**config.mk**
```make
export PLATFORM = asap7
export DESIGN_NAME = ffn_tile_sequencer
export DESIGN_NICKNAME = d
export VERILOG_FILES = /design/src/rtl/ffn_tile_sequencer_pkg.sv /design/src/rtl/ffn_addr_gen.sv /design/src/rtl/ffn_tile_sequencer.sv
export SDC_FILE = /design/constraint.sdc
export NUM_CORES = 1
export LEC_CHECK = 0
export BUFFER_PORTS_ARGS = -buffer_cell BUFx2_ASAP7_75t_R
export CELL_PAD_IN_SITES_DETAIL_PLACEMENT = 0
export CELL_PAD_IN_SITES_GLOBAL_PLACEMENT = 1
export CORE_MARGIN = 1
export CORE_UTILIZATION = 35
export CORNER = TC
export DETAILED_ROUTE_END_ITERATION = 8
export HOLD_SLACK_MARGIN = 5.0
export PLACE_DENSITY_LB_ADDON = 0.1
export SLEW_MARGIN = 25
export SYNTH_ARGS = -nofsm -noshare
export SYNTH_HDL_FRONTEND = slang
export SYNTH_SLANG_ARGS = --single-unit
export TNS_END_PERCENT = 10
```
**constraint.sdc**
```tcl
# times in ps, capacitances in fF
create_clock -name clk_i -period 495 [get_ports clk_i]
set_input_delay 99 -clock clk_i [delete_from_list [all_inputs] [get_ports clk_i]]
set_output_delay 99 -clock clk_i [all_outputs]
set_load 1 [all_outputs]
```
**src/rtl/ffn_tile_sequencer_pkg.sv**
```systemverilog
// rtl/ffn_tile_sequencer_pkg.sv - shared parameters and FSM state encoding for the FFN tile sequencer
package ffn_tile_sequencer_pkg;

    localparam int FM_ADDR_WIDTH     = 4;
    localparam int FM_ADDR_MAX       = 7;
    localparam int NUM_TILES_DEFAULT = 4;

    typedef enum logic [2:0] {
        S_IDLE  = 3'd0,
        S_LOAD  = 3'd1,
        S_RUN   = 3'd2,
        S_DRAIN = 3'd3,
        S_WRITE = 3'd4,
        S_FIN   = 3'd5
    } state_e;

endpackage

```
**src/rtl/ffn_addr_gen.sv**
```systemverilog
// rtl/ffn_addr_gen.sv - stallable feature-map address counter with end-of-pass flag
module ffn_addr_gen
    import ffn_tile_sequencer_pkg::*;
#(
    parameter int ADDR_WIDTH = FM_ADDR_WIDTH,
    parameter int ADDR_MAX   = FM_ADDR_MAX
) (
    input  logic                  clk_i,
    input  logic                  rst_ni,
    input  logic                  clear_i,
    input  logic                  enable_i,
    output logic [ADDR_WIDTH-1:0] addr_o,
    output logic                  last_o
);

    localparam logic [ADDR_WIDTH-1:0] LAST_ADDR = ADDR_WIDTH'(ADDR_MAX);

    logic [ADDR_WIDTH-1:0] addr_q, addr_d;

    // clear wins over enable so the final issue of a pass wraps straight to zero
    always_comb begin
        addr_d = addr_q;
        if (clear_i) begin
            addr_d = '0;
        end else if (enable_i) begin
            addr_d = addr_q + 1'b1;
        end
    end

    always_ff @(posedge clk_i or negedge rst_ni) begin
        if (!rst_ni) begin
            addr_q <= '0;
        end else begin
            addr_q <= addr_d;
        end
    end

    assign addr_o = addr_q;
    assign last_o = (addr_q == LAST_ADDR);

endmodule

```
**src/rtl/ffn_tile_sequencer.sv**
```systemverilog
// rtl/ffn_tile_sequencer.sv - walks output tiles: clear, address pass, pipeline drain, result handshake
module ffn_tile_sequencer
    import ffn_tile_sequencer_pkg::*;
#(
    parameter int ADDR_WIDTH = FM_ADDR_WIDTH,
    parameter int ADDR_MAX   = FM_ADDR_MAX,
    parameter int NUM_TILES  = NUM_TILES_DEFAULT,
    parameter int TILE_BITS  = 2,
    parameter int PIPE_LAT   = 3
) (
    input  logic                  clk_i,
    input  logic                  rst_ni,
    input  logic                  start_i,
    input  logic                  buffer_rdy_i,
    input  logic                  out_ready_i,
    output logic [ADDR_WIDTH-1:0] addr_o,
    output logic                  addr_valid_o,
    output logic                  acc_clear_o,
    output logic [TILE_BITS-1:0]  tile_idx_o,
    output logic                  out_valid_o,
    output logic                  busy_o,
    output logic                  done_o
);

    if (ADDR_MAX >= (1 << ADDR_WIDTH)) begin : g_bad_addr_max
        $error("ADDR_MAX does not fit in ADDR_WIDTH");
    end
    if (NUM_TILES < 1 || PIPE_LAT < 1) begin : g_bad_counts
        $error("NUM_TILES and PIPE_LAT must be at least 1");
    end

    localparam int                   DW         = $clog2(PIPE_LAT) + 1;
    localparam logic [DW-1:0]        DRAIN_LOAD = DW'(PIPE_LAT - 1);
    localparam logic [TILE_BITS-1:0] LAST_TILE  = TILE_BITS'(NUM_TILES - 1);

    state_e                state_q, state_d;
    logic [DW-1:0]         drain_q, drain_d;
    logic [TILE_BITS-1:0]  tile_q, tile_d;
    logic                  addr_valid_q, addr_valid_d;
    logic                  acc_clear_q, acc_clear_d;
    logic                  out_valid_q, out_valid_d;
    logic                  busy_q, busy_d;
    logic                  done_q, done_d;
    logic                  ag_clear, ag_enable, ag_last, issue_last;

    // an address is issued in any RUN cycle whose registered addr_valid is high
    assign ag_enable  = (state_q == S_RUN) && addr_valid_q;
    assign issue_last = ag_enable && ag_last;
    assign ag_clear   = (state_q == S_LOAD) || issue_last;

    ffn_addr_gen #(
        .ADDR_WIDTH (ADDR_WIDTH),
        .ADDR_MAX   (ADDR_MAX)
    ) u_addr_gen (
        .clk_i    (clk_i),
        .rst_ni   (rst_ni),
        .clear_i  (ag_clear),
        .enable_i (ag_enable),
        .addr_o   (addr_o),
        .last_o   (ag_last)
    );

    always_comb begin
        state_d      = state_q;
        drain_d      = drain_q;
        tile_d       = tile_q;
        addr_valid_d = 1'b0;
        unique case (state_q)
            S_IDLE: begin
                if (start_i) begin
                    state_d = S_LOAD;
                    tile_d  = '0;
                end
            end
            S_LOAD: begin
                if (buffer_rdy_i) begin
                    state_d      = S_RUN;
                    addr_valid_d = 1'b1;
                end
            end
            S_RUN: begin
                if (issue_last) begin
                    drain_d = DRAIN_LOAD;
                    state_d = (PIPE_LAT > 1) ? S_DRAIN : S_WRITE;
                end else begin
                    addr_valid_d = buffer_rdy_i;
                end
            end
            // DRAIN spans PIPE_LAT-1 cycles so out_valid rises PIPE_LAT cycles after the last issue
            S_DRAIN: begin
                drain_d = drain_q - DW'(1);
                if (drain_q <= DW'(1)) begin
                    state_d = S_WRITE;
                end
            end
            S_WRITE: begin
                if (out_valid_q && out_ready_i) begin
                    if (tile_q == LAST_TILE) begin
                        state_d = S_FIN;
                    end else begin
                        tile_d  = tile_q + 1'b1;
                        state_d = S_LOAD;
                    end
                end
            end
            S_FIN: begin
                tile_d  = '0;
                state_d = S_IDLE;
            end
            default: state_d = S_IDLE;
        endcase
        acc_clear_d = (state_d == S_LOAD);
        out_valid_d = (state_d == S_WRITE);
        busy_d      = (state_d != S_IDLE);
        done_d      = (state_d == S_FIN);
    end

    always_ff @(posedge clk_i or negedge rst_ni) begin
        if (!rst_ni) begin
            state_q      <= S_IDLE;
            drain_q      <= '0;
            tile_q       <= '0;
            addr_valid_q <= 1'b0;
            acc_clear_q  <= 1'b0;
            out_valid_q  <= 1'b0;
            busy_q       <= 1'b0;
            done_q       <= 1'b0;
        end else begin
            state_q      <= state_d;
            drain_q      <= drain_d;
            tile_q       <= tile_d;
            addr_valid_q <= addr_valid_d;
            acc_clear_q  <= acc_clear_d;
            out_valid_q  <= out_valid_d;
            busy_q       <= busy_d;
            done_q       <= done_d;
        end
    end

    assign addr_valid_o = addr_valid_q;
    assign acc_clear_o  = acc_clear_q;
    assign tile_idx_o   = tile_q;
    assign out_valid_o  = out_valid_q;
    assign busy_o       = busy_q;
    assign done_o       = done_q;

endmodule

```
**asap7_excerpts/config.mk**
```make
# Some lines of asap7/config.mk
# A value set with ?= is a default, which the design's own settings replace.
export DONT_USE_CELLS          = *x1p*_ASAP7* *xp*_ASAP7*
export DONT_USE_CELLS          += SDF* ICG*
export PLACE_DENSITY ?= 0.60
export MIN_ROUTING_LAYER       ?= M2
export MIN_CLK_ROUTING_LAYER   ?= M4
export MAX_ROUTING_LAYER       ?= M7
```
**asap7_excerpts/tech.lef**
```lef
# Some lines of asap7/lef/asap7_tech_1x_201209.lef
LAYER M1
  TYPE ROUTING ;
  DIRECTION VERTICAL ;
  PITCH 0.036 ;
  WIDTH 0.018 ;
END M1
LAYER M2
  TYPE ROUTING ;
  DIRECTION HORIZONTAL ;
  WIDTH 0.018 ;
  PITCH 0.045 0.036 ;
END M2
LAYER M3
  TYPE ROUTING ;
  DIRECTION VERTICAL ;
  PITCH 0.036 ;
  WIDTH 0.018 ;
END M3
LAYER M4
  TYPE ROUTING ;
  DIRECTION HORIZONTAL ;
  PITCH 0.048 ;
  WIDTH 0.024 ;
END M4
LAYER M5
  TYPE ROUTING ;
  DIRECTION VERTICAL ;
  PITCH 0.048 ;
  WIDTH 0.024 ;
END M5
LAYER M6
  TYPE ROUTING ;
  DIRECTION HORIZONTAL ;
  PITCH 0.064 ;
  WIDTH 0.032 ;
END M6
LAYER M7
  TYPE ROUTING ;
  DIRECTION VERTICAL ;
  PITCH 0.064 ;
  WIDTH 0.032 ;
  TYPE ROUTING ;
  DIRECTION VERTICAL ;
END M7
# Some lines of asap7/lef/asap7sc7p5t_28_R_1x_220121a.lef
SITE asap7sc7p5t
  CLASS CORE ;
  SIZE 0.054 BY 0.270 ;
END asap7sc7p5t
```
**asap7_excerpts/setRC.tcl**
```tcl
# Some lines of asap7/setRC.tcl
# Resistance in kohm and capacitance in fF, per um of wire. Final timing uses extracted values instead.
set_layer_rc -layer M2 -resistance 4.62311E-02 -capacitance 1.84542E-01
set_layer_rc -layer M3 -resistance 3.63251E-02 -capacitance 1.53955E-01
set_layer_rc -layer M4 -resistance 2.03083E-02 -capacitance 1.89434E-01
set_layer_rc -layer M5 -resistance 1.93005E-02 -capacitance 1.71593E-01
set_layer_rc -layer M6 -resistance 1.18619E-02 -capacitance 1.76146E-01
set_layer_rc -layer M7 -resistance 1.25311E-02 -capacitance 1.47030E-01
set_wire_rc -signal -resistance 3.23151E-02 -capacitance 1.73323E-01
set_wire_rc -clock -resistance 5.13971E-02 -capacitance 1.44549E-01
```
**asap7_excerpts/cells.lib**
```liberty
/* An excerpt, not the whole library; the values are those that the flow read. Cells: for some kinds
   of gate, the type with the most instances after synthesis (run 1). It also covers part of the
   worst setup path after layout (run 1). Delay tables are given for some arcs of that path, cut to
   the rows and columns near its slews and loads. Units and nominal conditions, the same in each
   file, are given once. Everything else is left out. */
/* asap7/lib/NLDM/asap7sc7p5t_INVBUF_RVT_TT_nldm_220122.lib.gz */
library (asap7sc7p5t_INVBUF_RVT_TT_nldm_211120) {
  delay_model : table_lookup;
  capacitive_load_unit (1,ff);
  leakage_power_unit : "1pW";
  time_unit : "1ps";
  voltage_unit : "1V";
  input_threshold_pct_fall : 50;
  input_threshold_pct_rise : 50;
  nom_temperature : 25;
  nom_voltage : 0.7;
  output_threshold_pct_fall : 50;
  output_threshold_pct_rise : 50;
  slew_lower_threshold_pct_fall : 10;
  slew_lower_threshold_pct_rise : 10;
  slew_upper_threshold_pct_fall : 90;
  slew_upper_threshold_pct_rise : 90;
  operating_conditions (PVT_0P7V_25C) {
    process : 1;
    temperature : 25;
    voltage : 0.7;
  }
  cell (INVx1_ASAP7_75t_R) {
    area : 0.04374;
    leakage_power () {
      value : 51.1588;
    }
    pin (Y) {
      direction : output;
      function : "!A";
    }
    pin (A) {
      direction : input;
      capacitance : 0.619928;
      rise_capacitance : 0.619928;
      fall_capacitance : 0.619647;
    }
  }
}
/* asap7/lib/NLDM/asap7sc7p5t_SEQ_RVT_TT_nldm_220123.lib */
library (asap7sc7p5t_SEQ_RVT_TT_nldm_220123) {
  lu_table_template (delay_template_7x7) {
    variable_1 : input_net_transition;
    variable_2 : total_output_net_capacitance;
  }
  cell (DFFASRHQNx1_ASAP7_75t_R) {
    area : 0.37908;
    leakage_power () {
      value : 288.555;
    }
    pin (QN) {
      direction : output;
      function : "IQN";
      timing () {
        related_pin : "CLK";
        timing_sense : non_unate;
        timing_type : rising_edge;
        cell_fall (delay_template_7x7) {
          index_1 ("20, 40");
          index_2 ("2.88, 5.76, 11.52");
          values ( \
            "72.3062, 85.7377, 107.359", \
            "77.9739, 91.4094, 113.046" \
          );
        }
      }
    }
    pin (CLK) {
      direction : input;
      capacitance : 0.462899;
      rise_capacitance : 0.462899;
      fall_capacitance : 0.461096;
    }
    pin (D) {
      direction : input;
      capacitance : 0.561679;
      rise_capacitance : 0.561679;
      fall_capacitance : 0.558755;
    }
    pin (RESETN) {
      direction : input;
      capacitance : 0.73979;
      rise_capacitance : 0.73979;
      fall_capacitance : 0.737324;
    }
    pin (SETN) {
      direction : input;
      capacitance : 1.07945;
      rise_capacitance : 1.07724;
      fall_capacitance : 1.07945;
    }
    ff (IQN,IQNN) {
      clear : "!SETN";
      clocked_on : "CLK";
      next_state : "!D";
      preset : "!RESETN";
    }
  }
}
/* asap7/lib/NLDM/asap7sc7p5t_SIMPLE_RVT_TT_nldm_211120.lib.gz */
library (asap7sc7p5t_SIMPLE_RVT_TT_nldm_211120) {
  lu_table_template (delay_template_7x7_x1) {
    variable_1 : input_net_transition;
    variable_2 : total_output_net_capacitance;
  }
  cell (AND2x2_ASAP7_75t_R) {
    area : 0.08748;
    pin (Y) {
      direction : output;
      function : "(A * B)";
      timing () {
        related_pin : "A";
        timing_sense : positive_unate;
        timing_type : combinational;
        cell_fall (delay_template_7x7_x1) {
          index_1 ("80, 160");
          index_2 ("1.44, 2.88");
          values ( \
            "42.0096, 45.4473", \
            "56.0245, 59.8294" \
          );
        }
      }
    }
    pin (A) {
      direction : input;
      capacitance : 0.483326;
      rise_capacitance : 0.483326;
      fall_capacitance : 0.470103;
    }
    pin (B) {
      direction : input;
      capacitance : 0.526322;
      rise_capacitance : 0.526025;
      fall_capacitance : 0.526322;
    }
  }
  cell (AND3x1_ASAP7_75t_R) {
    area : 0.08748;
    leakage_power () {
      value : 100.76;
    }
    pin (Y) {
      direction : output;
      function : "(A * B * C)";
    }
    pin (A) {
      direction : input;
      capacitance : 0.589755;
      rise_capacitance : 0.589102;
      fall_capacitance : 0.589755;
    }
    pin (B) {
      direction : input;
      capacitance : 0.553015;
      rise_capacitance : 0.553015;
      fall_capacitance : 0.541101;
    }
    pin (C) {
      direction : input;
      capacitance : 0.55229;
      rise_capacitance : 0.55229;
      fall_capacitance : 0.539277;
    }
  }
  cell (AND5x1_ASAP7_75t_R) {
    area : 0.11664;
    pin (Y) {
      direction : output;
      function : "(A * B * C * D * E)";
      timing () {
        related_pin : "D";
        timing_sense : positive_unate;
        timing_type : combinational;
        cell_fall (delay_template_7x7_x1) {
          index_1 ("5, 10, 20, 40");
          index_2 ("5.76, 11.52");
          values ( \
            "38.6849, 57.5377", \
            "40.3891, 59.2371", \
            "44.0862, 62.9401", \
            "50.9371, 69.7946" \
          );
        }
      }
    }
    pin (A) {
      direction : input;
      capacitance : 0.515454;
      rise_capacitance : 0.513543;
      fall_capacitance : 0.515454;
    }
    pin (B) {
      direction : input;
      capacitance : 0.467662;
      rise_capacitance : 0.467662;
      fall_capacitance : 0.45698;
    }
    pin (C) {
      direction : input;
      capacitance : 0.466734;
      rise_capacitance : 0.466734;
      fall_capacitance : 0.454886;
    }
    pin (D) {
      direction : input;
      capacitance : 0.468173;
      rise_capacitance : 0.468173;
      fall_capacitance : 0.455267;
    }
    pin (E) {
      direction : input;
      capacitance : 0.505024;
      rise_capacitance : 0.505024;
      fall_capacitance : 0.491115;
    }
  }
  cell (NOR2x1_ASAP7_75t_R) {
    area : 0.08748;
    leakage_power () {
      value : 82.0628;
    }
    pin (Y) {
      direction : output;
      function : "(!A * !B)";
    }
    pin (A) {
      direction : input;
      capacitance : 1.00136;
      rise_capacitance : 0.963743;
      fall_capacitance : 1.00136;
    }
    pin (B) {
      direction : input;
      capacitance : 1.01718;
      rise_capacitance : 1.01718;
      fall_capacitance : 1.01471;
    }
  }
  cell (OR3x1_ASAP7_75t_R) {
    area : 0.08748;
    pin (Y) {
      direction : output;
      function : "(A) + (B) + (C)";
      timing () {
        related_pin : "B";
        timing_sense : positive_unate;
        timing_type : combinational;
        cell_fall (delay_template_7x7_x1) {
          index_1 ("20, 40");
          index_2 ("0.72, 1.44");
          values ( \
            "30.9661, 34.5532", \
            "35.4464, 39.0772" \
          );
        }
      }
    }
    pin (A) {
      direction : input;
      capacitance : 0.591509;
      rise_capacitance : 0.591509;
      fall_capacitance : 0.589412;
    }
    pin (B) {
      direction : input;
      capacitance : 0.553062;
      rise_capacitance : 0.541743;
      fall_capacitance : 0.553062;
    }
    pin (C) {
      direction : input;
      capacitance : 0.553348;
      rise_capacitance : 0.540973;
      fall_capacitance : 0.553348;
    }
  }
  cell (OR4x1_ASAP7_75t_R) {
    area : 0.10206;
    pin (Y) {
      direction : output;
      function : "(A) + (B) + (C) + (D)";
      timing () {
        related_pin : "D";
        timing_sense : positive_unate;
        timing_type : combinational;
        cell_fall (delay_template_7x7_x1) {
          index_1 ("20, 40, 80");
          index_2 ("2.88, 5.76, 11.52");
          values ( \
            "50.2253, 61.2706, 80.98", \
            "53.5922, 64.6341, 84.3385", \
            "58.8766, 70.0989, 89.9795" \
          );
        }
      }
    }
    pin (A) {
      direction : input;
      capacitance : 0.596175;
      rise_capacitance : 0.596175;
      fall_capacitance : 0.592498;
    }
    pin (B) {
      direction : input;
      capacitance : 0.551855;
      rise_capacitance : 0.541074;
      fall_capacitance : 0.551855;
    }
    pin (C) {
      direction : input;
      capacitance : 0.547777;
      rise_capacitance : 0.537029;
      fall_capacitance : 0.547777;
    }
    pin (D) {
      direction : input;
      capacitance : 0.567232;
      rise_capacitance : 0.554792;
      fall_capacitance : 0.567232;
    }
  }
}
```
# Cells and area after synthesis (run 1), for the excerpt's cell types
# synth_cells_by_type
cell_type	n	total_area_um2
INVx1	19	0.831
DFFASRHQNx1	17	6.444
AND3x1	7	0.612
AND2x2	6	0.525
NOR2x1	5	0.437
OR3x1	5	0.437
AND5x1	3	0.350
OR4x1	1	0.102
other types (16)	31	3.543
all cells	94	13.282

# Cell delays on the worst setup path of the routed design (run 1)
# Extracted parasitics: loads include the wires, and delays are computed at the effective capacitance, not at the whole load.
# layout_path_start
path_kind	flip-flop to flip-flop
launch_clk_at_ps	44.1
# layout_arcs
cell_type	arc	edges	input_wire_delay_ps	in_slew_ps	fanout	output_load_fF	arc_delay_ps	out_arrival_ps
DFFASRHQNx1	CLK to QN	rise to fall	0.0	29.5	11	9.68	102.4	146.5
AND2x2	A to Y	fall to fall	0.6	86.3	2	1.11	42.3	189.4
AND5x1	D to Y	fall to fall	0.1	11.6	5	4.72	37.1	226.6
OR4x1	D to Y	fall to fall	0.8	38.0	4	3.03	53.7	281.1
OR3x1	B to Y	fall to fall	0.3	30.6	1	0.59	32.7	314.0
# layout_capture
arrival_ps	314.1
t_required_ps	538.8
setup_slack_ps	224.7

==> results.toml, run 1 <==
[floorplan]
fp.dieArea_um2 = 66.6
core_um2 = 36.2
die_height_um = 8.16
initial_core_util = 0.366
pin_count = 16
die_x_um = 8.16
rows = 22

[pwr]
irDropWorstVdd_v = 0.00213
p_clk_frac = 0.133
cellPowerDensity_mw_per_mm2 = 9720
power_mw = 0.158
pwr-share-seq = 0.433
p_sw_frac = 0.393
p_leak_nw = 10.4
combPwrFrac = 0.434
switching_power_mw = 0.0620
internal_power_mw = 0.0957

[detailed_routing]
drt_iter0_markers = 6
vias = 868
m2Wirelength_um = 86
vias_per_cell = 5.11
firstDrtPassIters = 2
wl_um = 212
m4_length_um = 9
drc = 0
ant_nets = 0
avgRoutedWirePerCell_um = 1.25
top_layer = "M5"
routed-wl-m3_um = 104

[placement]
placed_area_um2 = 15.9
place_inst = 166
io_buffers = 15
place_congestion = 0.458
hpwl_um = 169

[timing]
clock.fmax_ghz = 3.70
slew_violations = 0
finalHoldViolCount = 0
rsz0062_at_grt = "false"
relSlewSlack = 0.687
holdWs_ps = 56.3
setup_tns_ps = 0
worstMarginPinSlew_ps = 100
fin_skew_ps = 3.41
period_minus_slack_ps = 270
period_share = 0.546
finalSetupViolations = 0

[clock_network]
cts_tree = "done"
hold_buffers = 0
clkTransAtPathRegs_ps = 30
cts-buffers-inserted = 3
cts_resized = 0
root_buffer = "BUFx2"
clock_path_buffers = 2
post-cts-setup-buffers = 0
cts_sinks = 17
clk-insertion-delay-late_ps = 45
htree_levels = 1

[layout]
syn_to_final_growth_pct = 22.1
stdcell_count = 170
fin_area_um2 = 16.2
n_antenna_cell = 0
drive_gt1_frac = 0.294
most-common-layout-cells = "INVx1, BUFx2, DFFASRHQNx1, TIEHIx1, AND3x1"
fin_nets = 132

[logic_synthesis]
synth_area_um2 = 13.3
ys_seq_elements = 17
synth_cells = 94
yosys_warnings = 1
synth-seq-area-share = 0.485
synthDistinctLibCells = 24
syn_avg_cell_area_um2 = 0.141

[global_route]
grt_pass1_wl_um = 367
grt_start_max_net_pins = 18
overflow = 0
grt_pass1_vias = 858
gr-usage-all-layers = 0.0434

[worst_setup_path]
r2r_setup_slack_ps = 225
cp_max_fo = 11
endpoint_kind = "register"
startpoint_type = "register"
r2r_start = "state_q[0]$_DFF_PN0_"
cp_data_required_time_ps = 539
startpoint = "state_q[0]$_DFF_PN0_"
arrival_ps = 314
critical_path_class = "reg2reg"

[hold_path]
hold_class = "in2async"

[outcome]
status = "complete, no violations"

[flow_run]
drv_cap = 0
-- per-layer routing --
layer  track usage  vias to the layer above
M5          0.0234                        0
M4          0.0142                       13
M6               0                        0
M7               0                        -
M2          0.0899                      468
M3          0.0859                       33
M1               -                      354
-- sequential cells by signal, indices dropped and copies added (netlist names) --
register	count
acc_clear_o	1
addr_valid_o	1
busy_o	1
done_o	1
drain_q	3
out_valid_o	1
state_q	3
tile_idx_o	2
u_addr_gen.addr_o	4
-- stage by stage --
step           worst slack (ps)   util
4_1_cts                     223  0.447
6_report                    225  0.447
5_1_grt                     214  0.447
3_3_place_gp                228  0.439
3_5_place_dp                225  0.439
2_1_floorplan               255      -
-- cells in the mapped netlist --
| master | number | area (µm²) |
|---|---|---|
| AND4x1 | 1 | 0.102 |
| NOR2x1 | 5 | 0.437 |
| OR5x1 | 1 | 0.117 |
| AOI21x1 | 3 | 0.350 |
| NAND2x1 | 2 | 0.175 |
| OAI21x1 | 2 | 0.233 |
| AO21x1 | 4 | 0.350 |
| OR3x1 | 5 | 0.437 |
| AO22x1 | 1 | 0.131 |
| OA21x2 | 3 | 0.306 |
| AND2x4 | 1 | 0.146 |
| AND5x1 | 3 | 0.350 |
| OR2x2 | 2 | 0.175 |
| OA211x2 | 3 | 0.350 |
| INVx1 | 19 | 0.831 |
| TIEHIx1 | 1 | 0.0437 |
| AND2x2 | 6 | 0.525 |
| NOR2x2 | 1 | 0.146 |
| NOR3x1 | 1 | 0.160 |
| DFFASRHQNx1 | 17 | 6.44 |
| OR4x1 | 1 | 0.102 |
| BUFx6f | 3 | 0.437 |
| AND3x1 | 7 | 0.612 |
| XNOR2x2 | 2 | 0.321 |
-- path summary, 6_finish.rpt --
check / to / cells past startpoint
hold reg to reg: drain_q[0]$_DFFE_PN0P_ / 2
hold / removal: u_addr_gen.addr_o[0]$_DFFE_PN0P_ / 1
max in group asynchronous: state_q[2]$_DFF_PN0_ / 1
setup reg to reg: busy_o$_DFF_PN0_ / 4
min in group clk_i: drain_q[0]$_DFFE_PN0P_ / 2
setup / recovery: busy_o$_DFF_PN0_ / 4
-- cell type report --
type	instances	area, µm²
inverters	19	0.831
flip-flops and latches	17	6.44
clock buffers	4	0.292
tie cells	17	0.744
multi-input cells	54	5.53
fillers	210	20.0
repair buffers	15	1.09
well taps	44	1.28
-- worst max-delay path: stages, from the launching register on --
cell and delay (ps):
DFFASRHQNx1 102, AND2x2 42, AND5x1 37, OR4x1 54, OR3x1 33
-- power groups by stage --
stage / registers [mW] / logic [mW] / clock network (mW)
after global routing: 0.0699 / 0.0723 / 0.0222
after CTS: 0.0685 / 0.0690 / 0.0213
final: 0.0682 / 0.0683 / 0.0210
after floorplan: 0.0614 / 0.0725 / 0
after global placement: 0.0695 / 0.0689 / 0
after detailed placement: 0.0698 / 0.0688 / 0
-- cell families (layout without fill, tap and decap cells) --
family	after synthesis	count (layout)	synth area share
other	1	17	0.00329
AOI/OAI and AO/OA	16	16	0.130
DFF	17	17	0.485
and+or+nand+nor	36	36	0.262
buffers and inverters	22	38	0.0955
xor gates and xnor gates	2	2	0.0241
Power figures use the tool's default switching activity.
==> run 2, diff against run 1 <==
==> constraint.sdc (replaced) <==
# times in ps, capacitances in fF
create_clock -name clk_i -period 240 [get_ports clk_i]
set_input_delay 48 -clock clk_i [delete_from_list [all_inputs] [get_ports clk_i]]
set_output_delay 48 -clock clk_i [all_outputs]
set_load 1 [all_outputs]
==> run 2 against run 1 <==
Compared with the run above: clock skew rose by 0.92 ps; count of clock-buffer cells in the layout did not move; via count grew 1.4%; die area unchanged; critical path depth grew 1; total power rose by 130%; sequential power grew 83%; cell count is 4.1% higher; sequential share of layout area is 2.4 points lower; core utilization increased by 2.8 points; flip-flop and latch count unchanged; critical endpoint unchanged; highest routed layer unchanged.
==> results.toml, run 2 (synthesis results as in run 1) <==
[outcome]
status = "complete, no violations"

[worst_setup_path]
cp_max_fo = 10
r2r_start = "state_q[0]$_DFF_PN0_"
startpoint = "state_q[0]$_DFF_PN0_"
startpoint_type = "register"
max_stage_delay_ps = 69
endpoint_kind = "register"
slowest_stage = "DFFASRHQNx1"
arrival_ps = 279
cp_data_required_time_ps = 285
critical_path_class = "reg2reg"
crit_chain = "BUFx6f, AND2x4, OA211x2, OR4x1, OR3x1"

[hold_path]
hold_class = "in2async"

[global_route]
grt_pass1_vias = 878
use_m3 = 0.0859
grt_pass1_wl_um = 368
overflow = 0
busiest_layer = "M2"
use_m2 = 0.0937
gr-usage-all-layers = 0.0441
use_m4 = 0.0136
grt_start_max_net_pins = 18

[floorplan]
die_height_um = 8.16
core_um2 = 36.2
initial_core_util = 0.366
rows = 22
die_x_um = 8.16
pin_count = 16
fp.dieArea_um2 = 66.6

[detailed_routing]
vias_per_cell = 4.97
routed-wl-m3_um = 101
avgRoutedWirePerCell_um = 1.21
drc = 0
wl_um = 215
drt_iter0_markers = 26
vias = 880
m2Wirelength_um = 88
ant_nets = 0
m4_length_um = 10
firstDrtPassIters = 2

[layout]
most-common-layout-cells = "INVx1, BUFx2, DFFASRHQNx1, TIEHIx1, AND3x1"
stdcell_count = 177
largest_reg_flops = 4
fin_nets = 139
drive_gt1_frac = 0.338
fin_util = 0.475
n_antenna_cell = 0
syn_to_final_growth_pct = 29.8
fin_area_um2 = 17.2

[timing]
slew_violations = 0
holdWs_ps = 19.0
clock.fmax_ghz = 4.27
period_share = 0.976
relSlewSlack = 0.769
rsz0062_at_grt = "false"
fin_ws_ps = 5.86
period_minus_slack_ps = 234
setup_tns_ps = 0
fin_skew_ps = 4.33
finalSetupViolations = 0
finalHoldViolCount = 0
worstMarginPinSlew_ps = 73.9

[clock_network]
cts_sinks = 17
cts-buffers-inserted = 3
clk-insertion-delay-late_ps = 45
cts_tree = "done"
clock_path_buffers = 2
htree_levels = 1
cts_resized = 0
root_buffer = "BUFx2"
clkTransAtPathRegs_ps = 32

[placement]
placed_area_um2 = 16.7
io_buffers = 15
place_inst = 172
dp_slack_ps = 7.89
hpwl_um = 176
place_congestion = 0.474

[pwr]
power_mw = 0.359
irDropWorstVdd_v = 0.00449
p_leak_nw = 12.0
cellPowerDensity_mw_per_mm2 = 20900

[flow_run]
drv_cap = 0
## run 2: critical path, delay by kind of cell (launching register included)
| family | cells | cell delay [ps] |
|---|---|---|
| simple gates | 3 | 103 |
| flops | 1 | 69 |
| compound gates | 1 | 32 |
| buf+inv | 1 | 28 |
## run 2: what timing repair did
| item | 4_1_cts | 5_1_grt |
|---|---|---|
| hold endpoints to repair | 4 | 0 |
| setup buffers | 0 | 0 |
| hold buffers | 1 | 0 |
## run 2: metal layers
layer  vias up  share of wire
M5           0          0.060
M2         473           0.41
M4          13          0.047
M7           -              0
M3          25           0.47
M1         369              -
M6           0              0
## run 2: final timing paths
path                            slack, ps  cells after the start                                to
worst max register to register          6                      5                  busy_o$_DFF_PN0_
worst max-delay path                    6                      5                  busy_o$_DFF_PN0_
worst min-delay path                   19                      2  u_addr_gen.addr_o[3]$_DFFE_PN0P_
min in group clk_i                     36                      3            addr_valid_o$_DFF_PN0_
worst min register to register         65                      2            drain_q[0]$_DFFE_PN0P_
max in group asynchronous             197                      2            drain_q[0]$_DFFE_PN0P_
## run 2: area by class of cell
cell class	instances	area [µm²]
Fill cell	201	19.0
Sequential cell	17	6.44
Multi-Input combinational cell	54	5.70
Timing Repair Buffer	22	1.81
Tap cell	44	1.28
Inverter	19	0.831
Tie cell	17	0.744
Clock buffer	4	0.423
## run 2: power breakdown
part	internal (mW)	switching, mW
registers	0.104	0.0211
logic	0.0925	0.0844
clock network	0.0303	0.0271
total	0.227	0.133
